$ cat src/rtl/accu_sequencer_pkg.sv
// Shared definitions for the accumulator sequencer: FSM state encoding,
// opcode values, ALU select codes and small decode helpers.
package accu_sequencer_pkg;

  typedef enum logic [2:0] {
    ST_IDLE   = 3'd0,
    ST_FETCH  = 3'd1,
    ST_EXEC   = 3'd2,
    ST_ADDR   = 3'd3,
    ST_HALTED = 3'd4
  } state_t;

  localparam logic [3:0] OP_NOP   = 4'h0;
  localparam logic [3:0] OP_LIT   = 4'h1;
  localparam logic [3:0] OP_ADDI  = 4'h2;
  localparam logic [3:0] OP_CMPI  = 4'h3;
  localparam logic [3:0] OP_NANDI = 4'h4;
  localparam logic [3:0] OP_OUT   = 4'h5;
  localparam logic [3:0] OP_JMP   = 4'h6;
  localparam logic [3:0] OP_JC    = 4'h7;
  localparam logic [3:0] OP_JZ    = 4'h8;
  localparam logic [3:0] OP_JNC   = 4'h9;
  localparam logic [3:0] OP_JNZ   = 4'hA;
  localparam logic [3:0] OP_HALT  = 4'hF;

  localparam logic [2:0] ALU_PASS_A = 3'b000;
  localparam logic [2:0] ALU_CMP    = 3'b001;
  localparam logic [2:0] ALU_PASS_B = 3'b010;
  localparam logic [2:0] ALU_ADD    = 3'b011;
  localparam logic [2:0] ALU_NAND   = 3'b100;

  // Opcodes that carry an immediate operand and produce ALU flags.
  function automatic logic uses_imm(input logic [3:0] op);
    return (op == OP_LIT) || (op == OP_ADDI) || (op == OP_CMPI) || (op == OP_NANDI);
  endfunction

  // Branch condition evaluated against the flags held while in ADDR.
  function automatic logic jump_taken(input logic [3:0] op, input logic fc, input logic fz);
    logic t;
    case (op)
      OP_JMP:  t = 1'b1;
      OP_JC:   t = fc;
      OP_JZ:   t = fz;
      OP_JNC:  t = ~fc;
      OP_JNZ:  t = ~fz;
      default: t = 1'b0;
    endcase
    return t;
  endfunction

endpackage

$ cat src/rtl/accu_decode.sv
// Combinational opcode-to-control decode for the accumulator sequencer.
// Ports:
//   opcode  in  4  IR[7:4]
//   exec    in  1  sequencer is in EXEC; all outputs are idle otherwise
//   s       out 3  ALU select
//   en_b1   out 1  operand-buffer enable
//   en_b2   out 1  output-buffer enable
//   en_accu out 1  accumulator write enable
//   is_jump out 1  opcode is one of JMP/JC/JZ/JNC/JNZ
//   is_halt out 1  opcode is HALT
module accu_decode
  import accu_sequencer_pkg::*;
(
  input  logic [3:0] opcode,
  input  logic       exec,
  output logic [2:0] s,
  output logic       en_b1,
  output logic       en_b2,
  output logic       en_accu,
  output logic       is_jump,
  output logic       is_halt
);

  always_comb begin
    s       = ALU_PASS_A;
    en_b1   = 1'b0;
    en_b2   = 1'b0;
    en_accu = 1'b0;
    is_jump = 1'b0;
    is_halt = 1'b0;
    if (exec) begin
      case (opcode)
        OP_LIT:   begin s = ALU_PASS_B; en_b1 = 1'b1; en_accu = 1'b1; end
        OP_ADDI:  begin s = ALU_ADD;    en_b1 = 1'b1; en_accu = 1'b1; end
        // Compare only updates flags; the accumulator keeps its value.
        OP_CMPI:  begin s = ALU_CMP;    en_b1 = 1'b1; end
        OP_NANDI: begin s = ALU_NAND;   en_b1 = 1'b1; en_accu = 1'b1; end
        OP_OUT:   begin s = ALU_PASS_A; en_b2 = 1'b1; end
        OP_JMP, OP_JC, OP_JZ, OP_JNC, OP_JNZ: is_jump = 1'b1;
        OP_HALT:  is_halt = 1'b1;
        default:  ; // NOP and unused opcodes 0xB-0xE
      endcase
    end
  end

endmodule

$ cat src/rtl/accu_sequencer.sv
// Control sequencer for a 4-bit accumulator datapath. Fetches one byte per
// instruction from a combinational ROM, decodes it into ALU/buffer controls,
// latches ALU flags and handles conditional jumps with a one-byte target.
// Ports:
//   clk      in  1     clock, rising edge
//   reset    in  1     asynchronous active-high reset
//   run      in  1     start request, honoured only in IDLE
//   instr    in  8     ROM byte at address pc
//   carry    in  1     ALU carry/borrow
//   zero     in  1     ALU zero
//   pc       out PC_W  program address
//   oprnd    out 4     immediate to the B-side buffer
//   enB1     out 1     operand-buffer enable
//   enB2     out 1     output-buffer enable
//   en_accu  out 1     accumulator write enable
//   S        out 3     ALU select
//   flag_c   out 1     latched carry
//   flag_z   out 1     latched zero
//   halted   out 1     HALT executed; only reset leaves this state
module accu_sequencer
  import accu_sequencer_pkg::*;
#(
  parameter int PC_W = 8
) (
  input  logic            clk,
  input  logic            reset,
  input  logic            run,
  input  logic [7:0]      instr,
  input  logic            carry,
  input  logic            zero,
  output logic [PC_W-1:0] pc,
  output logic [3:0]      oprnd,
  output logic            enB1,
  output logic            enB2,
  output logic            en_accu,
  output logic [2:0]      S,
  output logic            flag_c,
  output logic            flag_z,
  output logic            halted
);

  state_t          state;
  logic [7:0]      ir;
  logic            in_exec;
  logic            is_jump;
  logic            is_halt;
  logic [PC_W-1:0] pc_inc;
  logic [PC_W-1:0] target;

  // Controls decode from registered state and IR only, so an asynchronous
  // reset (state -> IDLE) drops every enable without waiting for a clock.
  assign in_exec = (state == ST_EXEC);
  assign pc_inc  = pc + PC_W'(1);
  assign target  = PC_W'(instr);
  assign oprnd   = (in_exec && uses_imm(ir[7:4])) ? ir[3:0] : 4'h0;

  accu_decode u_decode (
    .opcode  (ir[7:4]),
    .exec    (in_exec),
    .s       (S),
    .en_b1   (enB1),
    .en_b2   (enB2),
    .en_accu (en_accu),
    .is_jump (is_jump),
    .is_halt (is_halt)
  );

  always_ff @(posedge clk or posedge reset) begin
    if (reset) begin
      state  <= ST_IDLE;
      pc     <= '0;
      ir     <= '0;
      flag_c <= 1'b0;
      flag_z <= 1'b0;
      halted <= 1'b0;
    end else begin
      case (state)
        ST_IDLE: begin
          if (run) state <= ST_FETCH;
        end
        ST_FETCH: begin
          ir    <= instr;
          pc    <= pc_inc;
          state <= ST_EXEC;
        end
        ST_EXEC: begin
          if (uses_imm(ir[7:4])) begin
            flag_c <= carry;
            flag_z <= zero;
          end
          if (is_halt) begin
            state  <= ST_HALTED;
            halted <= 1'b1;
          end else if (is_jump) begin
            state <= ST_ADDR;
          end else begin
            state <= ST_FETCH;
          end
        end
        ST_ADDR: begin
          // pc points at the target byte; a skipped jump steps over it.
          pc    <= jump_taken(ir[7:4], flag_c, flag_z) ? target : pc_inc;
          state <= ST_FETCH;
        end
        ST_HALTED: state <= ST_HALTED;
        default:   state <= ST_IDLE;
      endcase
    end
  end

endmodule

$ cat config.mk
export PLATFORM = asap7
export DESIGN_NAME = accu_sequencer
export DESIGN_NICKNAME = d
export VERILOG_FILES = /design/src/rtl/accu_sequencer_pkg.sv /design/src/rtl/accu_decode.sv /design/src/rtl/accu_sequencer.sv
export SDC_FILE = /design/constraint.sdc
export NUM_CORES = 1
export LEC_CHECK = 0
export BUFFER_PORTS_ARGS = -buffer_cell BUFx2_ASAP7_75t_R
export CORE_MARGIN = 1
export CORE_UTILIZATION = 50
export CORNER = BC
export DETAILED_ROUTE_END_ITERATION = 10
export PLACE_DENSITY = 0.84
export SYNTH_ARGS = -nofsm -noshare
export SYNTH_HDL_FRONTEND = slang
export SYNTH_HIERARCHICAL = 1
export SYNTH_MINIMUM_KEEP_SIZE = 0
export SYNTH_SLANG_ARGS = --single-unit
$ cat constraint.sdc
# times in ps, capacitances in fF
create_clock -name clk -period 207 [get_ports clk]
set_input_delay 10.35 -clock clk [delete_from_list [all_inputs] [get_ports clk]]
set_output_delay 10.35 -clock clk [all_outputs]
set_load 5 [all_outputs]
; ---- Word-level counts from Yosys, hierarchy flattened
; Cells that the tools add are included.
[totals]
regBits = 22
in_bits = 13
output_inout_bits = 21
word_cells = 57
[op_classes]
addsub = 1
eq_ne = 16
mux = 21
n_bitwise = 2
reduce_logical = 11
[op_table]
columns = cell, n
row1 = "equality test 4 x 3 -> 1 bit, second input constant", 4
row2 = "equality test 4 bit, second input constant", 4
row3 = case mux 8 bit (2 select lines), 1
row4 = case mux 3 bit (5 select lines), 1
row5 = case mux 3 bit (4 select lines), 1
row6 = 2-to-1 mux 1 bit, 11
row7 = 2-to-1 mux 3 bit, 3
row8 = "adder 8 x 1 -> 8 bit, second input constant", 1
row9 = "equality test 4 x 2 -> 1 bit, second input constant", 2
row10 = 2-to-1 mux 8 bit, 1
row11 = "equality test 3 x 2 -> 1 bit, second input constant", 2
row12 = case mux 1 bit (5 select lines), 1
row13 = OR reduction 5 bit, 1
row14 = "equality test 4 x 1 -> 1 bit, second input constant", 1
row15 = 2-to-1 mux 4 bit, 1
row16 = AND reduction 2 bit, 2
row17 = OR reduction 4 bit, 1
row18 = "equality test 3 x 1 -> 1 bit, second input constant", 1
row19 = "equality test 3 bit, second input constant", 1
row20 = logical NOT 3 bit, 1
row21 = logical OR 1 bit, 3
row22 = OR reduction 3 bit, 1
row23 = 2-to-1 mux 2 bit, 1
row24 = "inequality test 2 bit, second input constant", 1
row25 = 3 further kinds, 4

; ---- Logic depth before layout (Yosys ltp)
; Gate-level depths: netlist (run 1).
[logic_depth]
depth_word = 7
ltp_mapped = 6
ltp_nobuf = 6

; ---- Hierarchy
; Netlist (run 1), hierarchy kept.
[by_module_without_submodules]
columns = module, instances, cells_each, area_each_um2, seq_area_each_um2
row1 = accu_sequencer, 1, 149, 19.829, 8.340
row2 = accu_decode, 1, 22, 2.260, 0.000

; ---- Worst setup path after synthesis (run 1)
; OpenSTA, ideal clock, no wires.
[synth_timing]
path_kind = flip-flop to flip-flop
start = register pc[0]
end = register pc[7]
setup_ps = 5.9
arrival_time_ps = 199.0
t_required_ps = 201.1
slack_ps = 2.0
stages_incl_launch_ff = 6
synth_period_minus_slack_ps = 205.0
cell_sequence = DFFASRHQNx1 -> OR4x2 -> OR3x2 -> OR4x1 -> AO32x1 -> OA211x2
[synth_between]
elab_chain_cells = 3
[synth_lines]
columns = item, line_no
row1 = from (decl), accu_sequencer.sv:31  ; output logic [PC_W-1:0] pc,
row2 = from (signal assigned), accu_sequencer.sv:83  ; pc <= pc_inc;
row3 = from (signal assigned), accu_sequencer.sv:102  ; pc <= jump_taken(ir[7:4], flag_c, flag_z) ? target : pc_inc;
row4 = adder 8 x 1 -> 8 bit *, accu_sequencer.sv:53  ; assign pc_inc = pc + PC_W'(1);
row5 = 2-to-1 mux 8 bit, accu_sequencer.sv:102
row6 = case mux 8 bit (2 select lines) *, accu_sequencer.sv:77  ; case (state)
; Every way passes the cells marked *; elsewhere a longest branch is shown, timed or not.
; A chain may end at the register's enable or synchronous reset.

; ---- Worst setup path after layout (run 1)
[layout_timing]
start = register ir[5]
end = output port oprnd[0]
[layout_between]
elab_chain_cells = 6
word_cells_on_any_way = 9
[layout_lines]
columns = item, line_no
row1 = from (decl), accu_sequencer.sv:43  ; logic [7:0] ir;
row2 = from (signal assigned), accu_sequencer.sv:82  ; ir <= instr;
row3 = equality test 4 x 1 -> 1 bit / equality test 4 x 2 -> 1 bit (equally long branches), accu_sequencer_pkg.sv:34  ; return (op == OP_LIT) || (op == OP_ADDI) || (op == OP_CMPI) || (op == OP_NANDI);
row4 = logical OR 1 bit (2 in a row), accu_sequencer_pkg.sv:34
row5 = logical OR 1 bit *, accu_sequencer_pkg.sv:34
row6 = logical AND 1 bit *, accu_sequencer.sv:55  ; assign oprnd = (in_exec && uses_imm(ir[7:4])) ? ir[3:0] : 4'h0;
row7 = 2-to-1 mux 4 bit *, accu_sequencer.sv:55
row8 = to (decl), accu_sequencer.sv:32  ; output logic [3:0] oprnd,
; Marked as above.

==> flow_metrics.tcl, run 1 <==
set metrics [dict create \
    fin_cells 309 \
    worst_pin_slew_ps 135.0 \
    overflow 0 \
    die_area_um2 74.75 \
    pwr-share-comb_pct 68.0 \
    hold_path.startpoint "instr[7]" \
    fin_area_um2 29.80 \
    status "finished, violations left" \
    setup_viol 4 \
    vias 2008 \
    cts-root-buf "BUFx2" \
    clkLatencyLatePin_ps 36 \
    async_flop_share_pct 100.0 \
    cts_tree "built" \
    rsz0062_at_grt "true" \
    grt_usage_pct 8.057 \
    maxSlewViolCount 0 \
    start_util_pct 51.74 \
    die_width_um 8.646 \
    pwr-share-seq_pct 25.9 \
    gp_congestion 0.4951 \
    synth_warnings 33 \
    peakVddDrop_v 0.008411 \
    core_area_um2 42.69 \
    grt_pass1_vias 1899 \
    clock-sinks 22 \
    drt-initial-drc-count 32 \
    fin_tns_setup_ps -20.75 \
    cap_violations 0 \
    route.detailed.drc 0 \
    final.min_clock_period_ps 213.0 \
    syn-cell-area_um2 22.09 \
    worst-path-max-fanout 5 \
    syn_avg_cell_area_um2 0.1292 \
    dp_hpwl_um 359.1 \
    hold_viol_final 0 \
    crit_required_ps 197 \
    fmax_mhz 4694 \
    syn_inst 171 \
    grt_pass1_wl_um 796 \
    synth_area_leaders "DFFASRHQNx1 (38%), OA21x2 (6.5%), NAND2x1 (5.9%)" \
    drive_gt1_share_pct 47.51 \
    hold_class "in -> reg" \
    fp.dieH_um 8.646 \
    fin_crit_sh_pct 102.9 \
    syn_to_final_growth_pct 34.92 \
    critPathLaunchType "flip-flop" \
    ys_top_cells_by_count "INVx1 (24), DFFASRHQNx1 (22), NAND2x1 (15), OA21x2 (14), OR3x1 (13)" \
    dp_slack_ps 15.26 \
    fp-row-count 24 \
    yosysTopAreaCellShare_pct 37.76 \
    detail_route.wl_per_cell_um 1.570 \
    vias_per_cell 6.498 \
    clockBufferDepth 2 \
    synth_ff_type "DFFASRHQNx1" \
    setup.worst_path.end_class "primary output" \
    yosysMostFrequentCell "INVx1" \
    r2r_start "ir[4]" \
    clock_skew_ps 4.157 \
    worstPathArrival_ps 203 \
    ant_nets 0 \
    power_mw 1.216 \
    cts_made_buffers 3 \
    path_class "reg -> out" \
    whs_ps 0.8624 \
    clkTransAtPathRegs_ps 30 \
    intPower_uw 678.8 \
    swShare_pct 44.18 \
    num_antenna_cells 0 \
    leakage_nw 16.72 \
    pwr-share-clk_pct 6.1 \
    grt_max_degree 23 \
    dpl-instance-area_um2 27.57 \
    finalWorstSetupSlack_ps -6.018 \
    violations "setup timing" \
    wl_um 485 \
    yosys_register_bits 22 \
    fin_util_pct 69.81 \
    synth_area_leader_cell "DFFASRHQNx1" \
    first_pass_iters 4 \
    ys_seq_area_share_pct 37.76 \
    dp_cells 282 \
    portBuffers 33 \
    power.switching_uw 537.3 \
    crit_start "ir[5]" \
    pin_count 34 \
    synth_cell_types 28 \
    fillers 220 \
    fin_nets 275 \
    cts_max_level 1 \
    powerDensity_mw_per_mm2 40810 \
    max-slew-margin-rel_pct 57.82 \
]
==> state kept, by name (all words and copies together) (netlist names) <==
signal,count
halted,1
flag_c,1
state,3
ir,8
pc,8
flag_z,1
==> final cells by class <==
cell class	count	area [um^2]	area share, %
clock inverters	1	0.07290	0.2446
clock buffers	3	0.2187	0.7339
well taps	48	1.400	4.697
inverters	25	1.166	3.914
multi-input cells	115	11.91	39.97
flip-flops and latches	22	8.340	27.98
repair buffers	73	5.730	19.23
tie cells	22	0.9623	3.229
==> layout by cell type, fill, tap and decap left out <==
master / count
INVx4: 1
NOR2x1: 5
INVx1: 22
AND2x2: 7
AOI211x1: 1
OR3x4: 3
XNOR2x2: 2
OR3x1: 13
NOR3x1: 3
OR5x1: 1
BUFx2: 48
AO21x1: 10
OA21x2: 14
DFFASRHQNx1: 22
NAND2x1: 15
OR5x2: 1
OR4x2: 2
AND3x1: 8
INVx2: 2
OR3x2: 1
OR4x1: 2
AO32x1: 8
OA211x2: 10
AND5x1: 2
INVx3: 1
XOR2x2: 2
OAI21x1: 2
AND2x4: 1
BUFx3: 28
AND4x1: 1
AND4x2: 1
TIEHIx1: 22
==> power groups by stage <==
stage                     Sequential [mW]  Combinational, mW  Clock (mW)
after floorplan                     0.338              0.628           0
after global placement              0.318              0.788           0
after detailed placement            0.320              0.795           0
after CTS                           0.315              0.817      0.0754
after global routing                0.320              0.856      0.0788
final                               0.315              0.827      0.0743
==> metal layers <==
| metal | routed length (um) | vias up | GRT usage, % |
|---|---|---|---|
| M1 | - | 760 | - |
| M2 | 155 | 1057 | 15.92 |
| M3 | 255 | 159 | 17.53 |
| M4 | 51 | 32 | 2.286 |
| M5 | 23 | 0 | 3.250 |
| M6 | 0 | 0 | 0 |
| M7 | 0 | - | 0 |
==> cells by family after synthesis <==
| logic type | synth area share (%) |
|---|---|
| AND/OR/NAND/NOR | 28.91 |
| flip-flops | 37.76 |
| other | 0.1980 |
| XOR/XNOR | 2.904 |
| buffers and inverters | 8.449 |
| AO/OA/AOI/OAI | 21.78 |
==> path summary, 6_finish.rpt <==
| path | slack [ps] | end | depth (start not counted) |
|---|---|---|---|
| hold / removal | 0.9 | ir[7] | 3 |
| hold reg to reg | 47 | halted | 2 |
| min in group asynchronous | 1 | ir[0] | 2 |
| setup reg to reg | 8 | pc[7] | 6 |
| setup / recovery | -6 | oprnd[0] | 5 |
| max in group asynchronous | 181 | halted | 2 |
==> worst max-delay path, cell delays in order, from the launching register on <==
cell and delay, ps:
DFFASRHQNx1 50, AND2x2 17, XNOR2x2 24, OR5x2 45
NOR2x1 11, BUFx3 18
==> timing repair <==
| action | CTS | global route |
|---|---|---|
| hold buffers | 19 | 0 |
| setup buffers | 4 | 1 |
| endpoints found under the setup margin | 10 | 10 |
| hold endpoints to repair | 11 | 0 |
| gates resized for setup | 8 | 3 |
| pin swaps | 2 | 1 |
(Power assumes the default switching activity.)
==> inputs of run 2 (changes only) <==
Settings changed: CORE_MARGIN 1 to default, HOLD_SLACK_MARGIN from default to 2.0.
==> run 2 against run 1 <==
The run still ends with setup timing unresolved. Via count decreased by 0.25%. Worst hold slack improved by 7.8 ps. Wire length increased by 0.62%. Critical path type unchanged.
==> flow_metrics.tcl, run 2 (same netlist as run 1, synthesis figures left out) <==
set metrics [dict create \
    powerDensity_mw_per_mm2 40530 \
    worstPathArrival_ps 203 \
    path_class "reg -> out" \
    clkTransAtPathRegs_ps 30 \
    ant_nets 0 \
    cts-root-buf "BUFx2" \
    final.min_clock_period_ps 213.1 \
    die_width_um 8.646 \
    final_common_cell "BUFx2" \
    cp_slowest_cell "DFFASRHQNx1" \
    clkLatencyLatePin_ps 36 \
    swShare_pct 44.17 \
    status "finished, violations left" \
    critPathLaunchType "flip-flop" \
    portBuffers 33 \
    critical-path-max-stage-delay_ps 50 \
    fin_tns_setup_ps -21.04 \
    worst-path-max-fanout 5 \
    rsz0062_at_grt "true" \
    pwr-share-comb_pct 68.0 \
    die_area_um2 74.75 \
    drive_gt1_share_pct 48.11 \
    vias_per_cell 6.420 \
    maxSlewViolCount 0 \
    grt_max_degree 23 \
    pwr-share-seq_pct 25.8 \
    violations "setup timing" \
    cts_made_buffers 3 \
    first_pass_iters 4 \
    top_regs "ir x8, pc x8, state x3" \
    leakage_nw 16.89 \
    cts_tree "built" \
    path_cells "AND2x2 -> XNOR2x2 -> OR5x2 -> NOR2x1 -> BUFx3" \
    fmax_mhz 4693 \
    wl_um 488 \
    worst_pin_slew_ps 134.1 \
    fin_nets 278 \
    overflow 0 \
    hold_class "in -> reg" \
    fp-row-count 24 \
    gp_congestion 0.4951 \
    vias 2003 \
    grt_usage_pct 8.134 \
    cap_violations 0 \
    start_util_pct 51.74 \
    dp_hpwl_um 359.1 \
    clock_skew_ps 3.839 \
    cts_max_level 1 \
    pin_count 34 \
    num_antenna_cells 0 \
    setup.worst_path.end_class "primary output" \
    syn_to_final_growth_pct 36.04 \
    max-slew-margin-rel_pct 58.09 \
    hold_viol_final 0 \
    clockBufferDepth 2 \
    fp.dieH_um 8.646 \
    grt_pass1_vias 1914 \
    route.detailed.drc 0 \
    fin_crit_sh_pct 102.9 \
    final_cell_mix "BUFx2 (51), BUFx3 (27), INVx1 (22), DFFASRHQNx1 (22), TIEHIx1 (22)" \
    drt-initial-drc-count 40 \
    crit_required_ps 197 \
    finalWorstSetupSlack_ps -6.092 \
    pwr-share-clk_pct 6.1 \
    core_area_um2 42.69 \
    power.switching_uw 538.0 \
    detail_route.wl_per_cell_um 1.564 \
    clock-sinks 22 \
    setup_viol 4 \
    peakVddDrop_v 0.008407 \
    whs_ps 8.700 \
    grt_pass1_wl_um 803 \
    intPower_uw 680.0 \
]
==> run 2: worst max-delay path: cells and delay by family, from the launching register on <==
kind,cells,cell delay (ps)
buffers and inverters,1,18
DFF,1,50
xor gates and xnor gates,1,24
and+or+nand+nor,3,74
==> run 2: worst paths after layout <==
| path | depth (start not counted) | slack (ps) | endpoint | startpoint |
|---|---|---|---|---|
| max in group asynchronous | 3 | 169 | state[0] | reset |
| max | 5 | -6 | oprnd[0] | ir[5] |
| max reg2reg | 6 | 9 | pc[7] | ir[4] |
| min | 4 | 9 | state[0] | run |
| min in group asynchronous | 3 | 13 | ir[0] | reset |
| min reg2reg | 2 | 47 | halted | halted |
==> run 2: what timing repair did <==
item / in CTS / in global routing
hold buffers: 22 / 0
endpoints found under the hold margin: 14 / 0
pin swaps: 2 / 1
gates resized for setup: 8 / 4
endpoints found under the setup margin: 10 / 10
setup buffers: 4 / 1
==> run 2: area by class of cell <==
cell class / count / area, um^2
Tie cell: 22 / 0.9623
Tap cell: 48 / 1.400
Inverter: 25 / 1.166
Sequential cell: 22 / 8.340
Timing Repair Buffer: 76 / 5.978
Clock buffer: 3 / 0.2187
Clock inverter: 1 / 0.07290
Fill cell: 223 / 12.64
Multi-Input combinational cell: 115 / 11.91
==> run 2: power groups by stage <==
stage | sequential (mW) | clock, mW | combinational [mW]
finish | 0.315 | 0.0748 | 0.828
CTS | 0.315 | 0.0754 | 0.818
global placement | 0.318 | 0 | 0.788
global route | 0.320 | 0.0793 | 0.858
detailed placement | 0.320 | 0 | 0.795
floorplan | 0.338 | 0 | 0.628
==> run 2: through the flow <==
| step | power [mW] | utilization, % | cells | area (um^2) | setup slack [ps] |
|---|---|---|---|---|---|
| floorplan | 0.9654 | - | 192 | 23.01 | 2.013 |
| detailed placement | 1.115 | 64.58 | 282 | 27.57 | 15.26 |
| global route | 1.257 | 70.39 | 312 | 30.05 | -12.21 |
| global placement | 1.106 | 64.58 | 282 | 27.57 | 15.55 |
| finish | 1.218 | 70.39 | 312 | 30.05 | -6.092 |
| CTS | 1.208 | 70.12 | 312 | 29.93 | -8.740 |
==> run 2: metal layers <==
| metal | vias to the layer above | wire, um | track usage [%] | part of all wire, % |
|---|---|---|---|---|
| M1 | 766 | - | - | - |
| M2 | 1045 | 155 | 16.07 | 32 |
| M3 | 162 | 257 | 17.62 | 53 |
| M4 | 30 | 52 | 2.286 | 11 |
| M5 | 0 | 22 | 3.421 | 4.5 |
| M6 | 0 | 0 | 0 | 0 |
| M7 | - | 0 | 0 | 0 |
==> inputs of run 3 (changes only) <==
Settings changed: ABC_AREA from default to 1, SKIP_LAST_GASP from default to 1.
==> run 3 against run 2 <==
The run now ends clean. Critical path depth increased by 2. Highest routed layer unchanged. Die area increased by 4.7%. Largest cell class unchanged. Maximum frequency increased by 4.5%.
==> flow_metrics.tcl, run 3 <==
set metrics [dict create \
    gp_congestion 0.5084 \
    yosysMostFrequentCell "INVx1" \
    grt_pass1_wl_um 742 \
    ant_nets 0 \
    async_flop_share_pct 100.0 \
    num_antenna_cells 0 \
    dr.max_layer_used "M5" \
    synth_ff_type "DFFASRHQNx1" \
    syn_to_final_growth_pct 34.57 \
    peakVddDrop_v 0.007507 \
    finalWorstSetupSlack_ps 2.995 \
    fillers 244 \
    die_area_um2 78.27 \
    power_mw 1.325 \
    syn_inst 183 \
    cpMostUsedCell "BUFx3" \
    drive_gt1_share_pct 40.43 \
    r2r_slack_ps 6 \
    final_cell_mix "BUFx2 (54), INVx1 (28), BUFx3 (24)" \
    die_width_um 8.847 \
    clkLatencyLatePin_ps 36 \
    vias 1852 \
    fp.dieH_um 8.847 \
    syn-cell-area_um2 23.45 \
    fp-row-count 25 \
    rsz0062_at_grt "true" \
    start_util_pct 51.05 \
    cts_made_buffers 3 \
    cts_tree "built" \
    grt_usage_pct 7.318 \
    final_common_cell "BUFx2" \
    status "complete, no violations" \
    overflow 0 \
    cts_max_level 1 \
    fin_crit_sh_pct 98.55 \
    syn_avg_cell_area_um2 0.1281 \
    crit_required_ps 197 \
    m4_length_um 49 \
    hold_viol_final 0 \
    powerDensity_mw_per_mm2 41990 \
    cp_slowest_cell "DFFASRHQNx1" \
    cp.depth 7 \
    grt_max_degree 23 \
    first_pass_iters 2 \
    ys_seq_area_share_pct 35.57 \
    r2r-end "pc[7]" \
    fin_util_pct 68.70 \
    crit_buf_inv 4 \
    route.detailed.drc 0 \
    fmax_mhz 4902 \
    clockBufferDepth 2 \
    cts-root-buf "BUFx2" \
    yosys_register_bits 22 \
    dp_cells 289 \
    fin_nets 291 \
    drt-initial-drc-count 27 \
    yosysTopAreaCellShare_pct 35.57 \
    worst_pin_slew_ps 136.3 \
    cp_top_family "buffers and inverters" \
    final.min_clock_period_ps 204.0 \
    dp_slack_ps 15.97 \
    fin_cells 327 \
    worst-path-max-fanout 5 \
    r2r_start "ir[4]" \
    cap_violations 0 \
    core_area_um2 45.93 \
    portBuffers 33 \
    setup_viol 0 \
    ys_top_cells_by_count "INVx1 (28), DFFASRHQNx1 (22), AO21x1 (20), NAND2x1 (17), OAI21x1 (14)" \
    synth_area_leaders "DFFASRHQNx1 (36%), AO21x1 (7.5%), OAI21x1 (7.0%)" \
    synth_warnings 33 \
    path_cells "BUFx3 -> INVx2 -> BUFx6f -> NOR2x2 -> NAND3x2 -> NAND2x2 -> BUFx3" \
    clock_skew_ps 3.394 \
    multi_input_area_um2 12.70 \
    path_class "reg -> out" \
    worstPathArrival_ps 194 \
    grt_pass1_vias 1702 \
    top_regs "ir x8, pc x8, state x3" \
    clock-sinks 22 \
    critical-path-max-stage-delay_ps 52 \
    synth_area_leader_cell "DFFASRHQNx1" \
    regArea_um2 8.340 \
    leakage_nw 16.30 \
    synth_cell_types 26 \
    setup.worst_path.end_class "primary output" \
    clkTransAtPathRegs_ps 29 \
    worstSetupEndpoint "enB1" \
    drt-m2-wl_um 158 \
    maxSlewViolCount 0 \
    pin_count 34 \
    wl_um 460 \
    vias_per_cell 5.664 \
    max-slew-margin-rel_pct 57.41 \
    detail_route.wl_per_cell_um 1.407 \
    hold_class "in -> async" \
    dr_wl_m3_um 237 \
    worstRegToRegCells 10 \
    crit_start "ir[4]" \
    dp_hpwl_um 341.4 \
    critPathLaunchType "flip-flop" \
]
## run 3: cell types whose count changed in the layout (fill, tap and decap cells not counted), sizes merged, moves of 7 or more
cell and delta:
OR3 -17, OAI21 +12, NOR2 +11, OA21 -11
AO21 +10, AOI21 +10, INV +10, OA211 -10
AO32 -7, NAND2 +7
## run 3: metrics by stage
stage	setup TNS [ps]	cell area, um^2	hold WS, ps
2_1_floorplan	0	24.36	11.99
3_3_place_gp	0	28.27	25.26
3_5_place_dp	0	28.27	25.25
4_1_cts	0	30.82	5.053
5_1_grt	-2.116	31.55	5.605
6_report	0	31.55	2.620
## run 3: layer usage
metal / vias to the layer above / global-route usage (%)
M1: 739 / -
M2: 968 / 15.84
M3: 123 / 15.35
M4: 22 / 2.236
M5: 0 / 1.897
M6: 0 / 0
M7: - / 0
## run 3: what timing repair did
action	4_1_cts	5_1_grt
endpoints found under the setup margin	10	8
gates resized for setup	1	6
endpoints found under the hold margin	19	0
pin swaps	2	2
gates cloned	0	0
setup buffers	7	6
hold buffers	21	0
## run 3: how the worst min path moves through the flow
stage / end / slack (ps)
floorplan: state[0] / 12
global placement: flag_c / 25
detailed placement: state[0] / 25
CTS: pc[3] / 5
global route: pc[4] / 6
finish: pc[3] / 3
## run 3: layout make-up
cell class | instances | share of cell area, %
Multi-Input combinational cell | 117 | 40.25
Sequential cell | 22 | 26.43
Tap cell | 50 | 4.621
Clock buffer | 4 | 1.248
Tie cell | 22 | 3.050
Inverter | 36 | 5.499
Timing Repair Buffer | 76 | 18.90
## run 3: power by group
part | internal, mW | switching (mW)
registers | 0.260 | 0.0662
logic | 0.377 | 0.530
clock network | 0.0415 | 0.0506
## run 3: cell families after synthesis
kind of cell	share of synthesized area [%]
flops	35.57
compound gates	22.45
other cells	0.1866
buf+inv	10.57
xor+xnor	1.430
simple gates	29.79
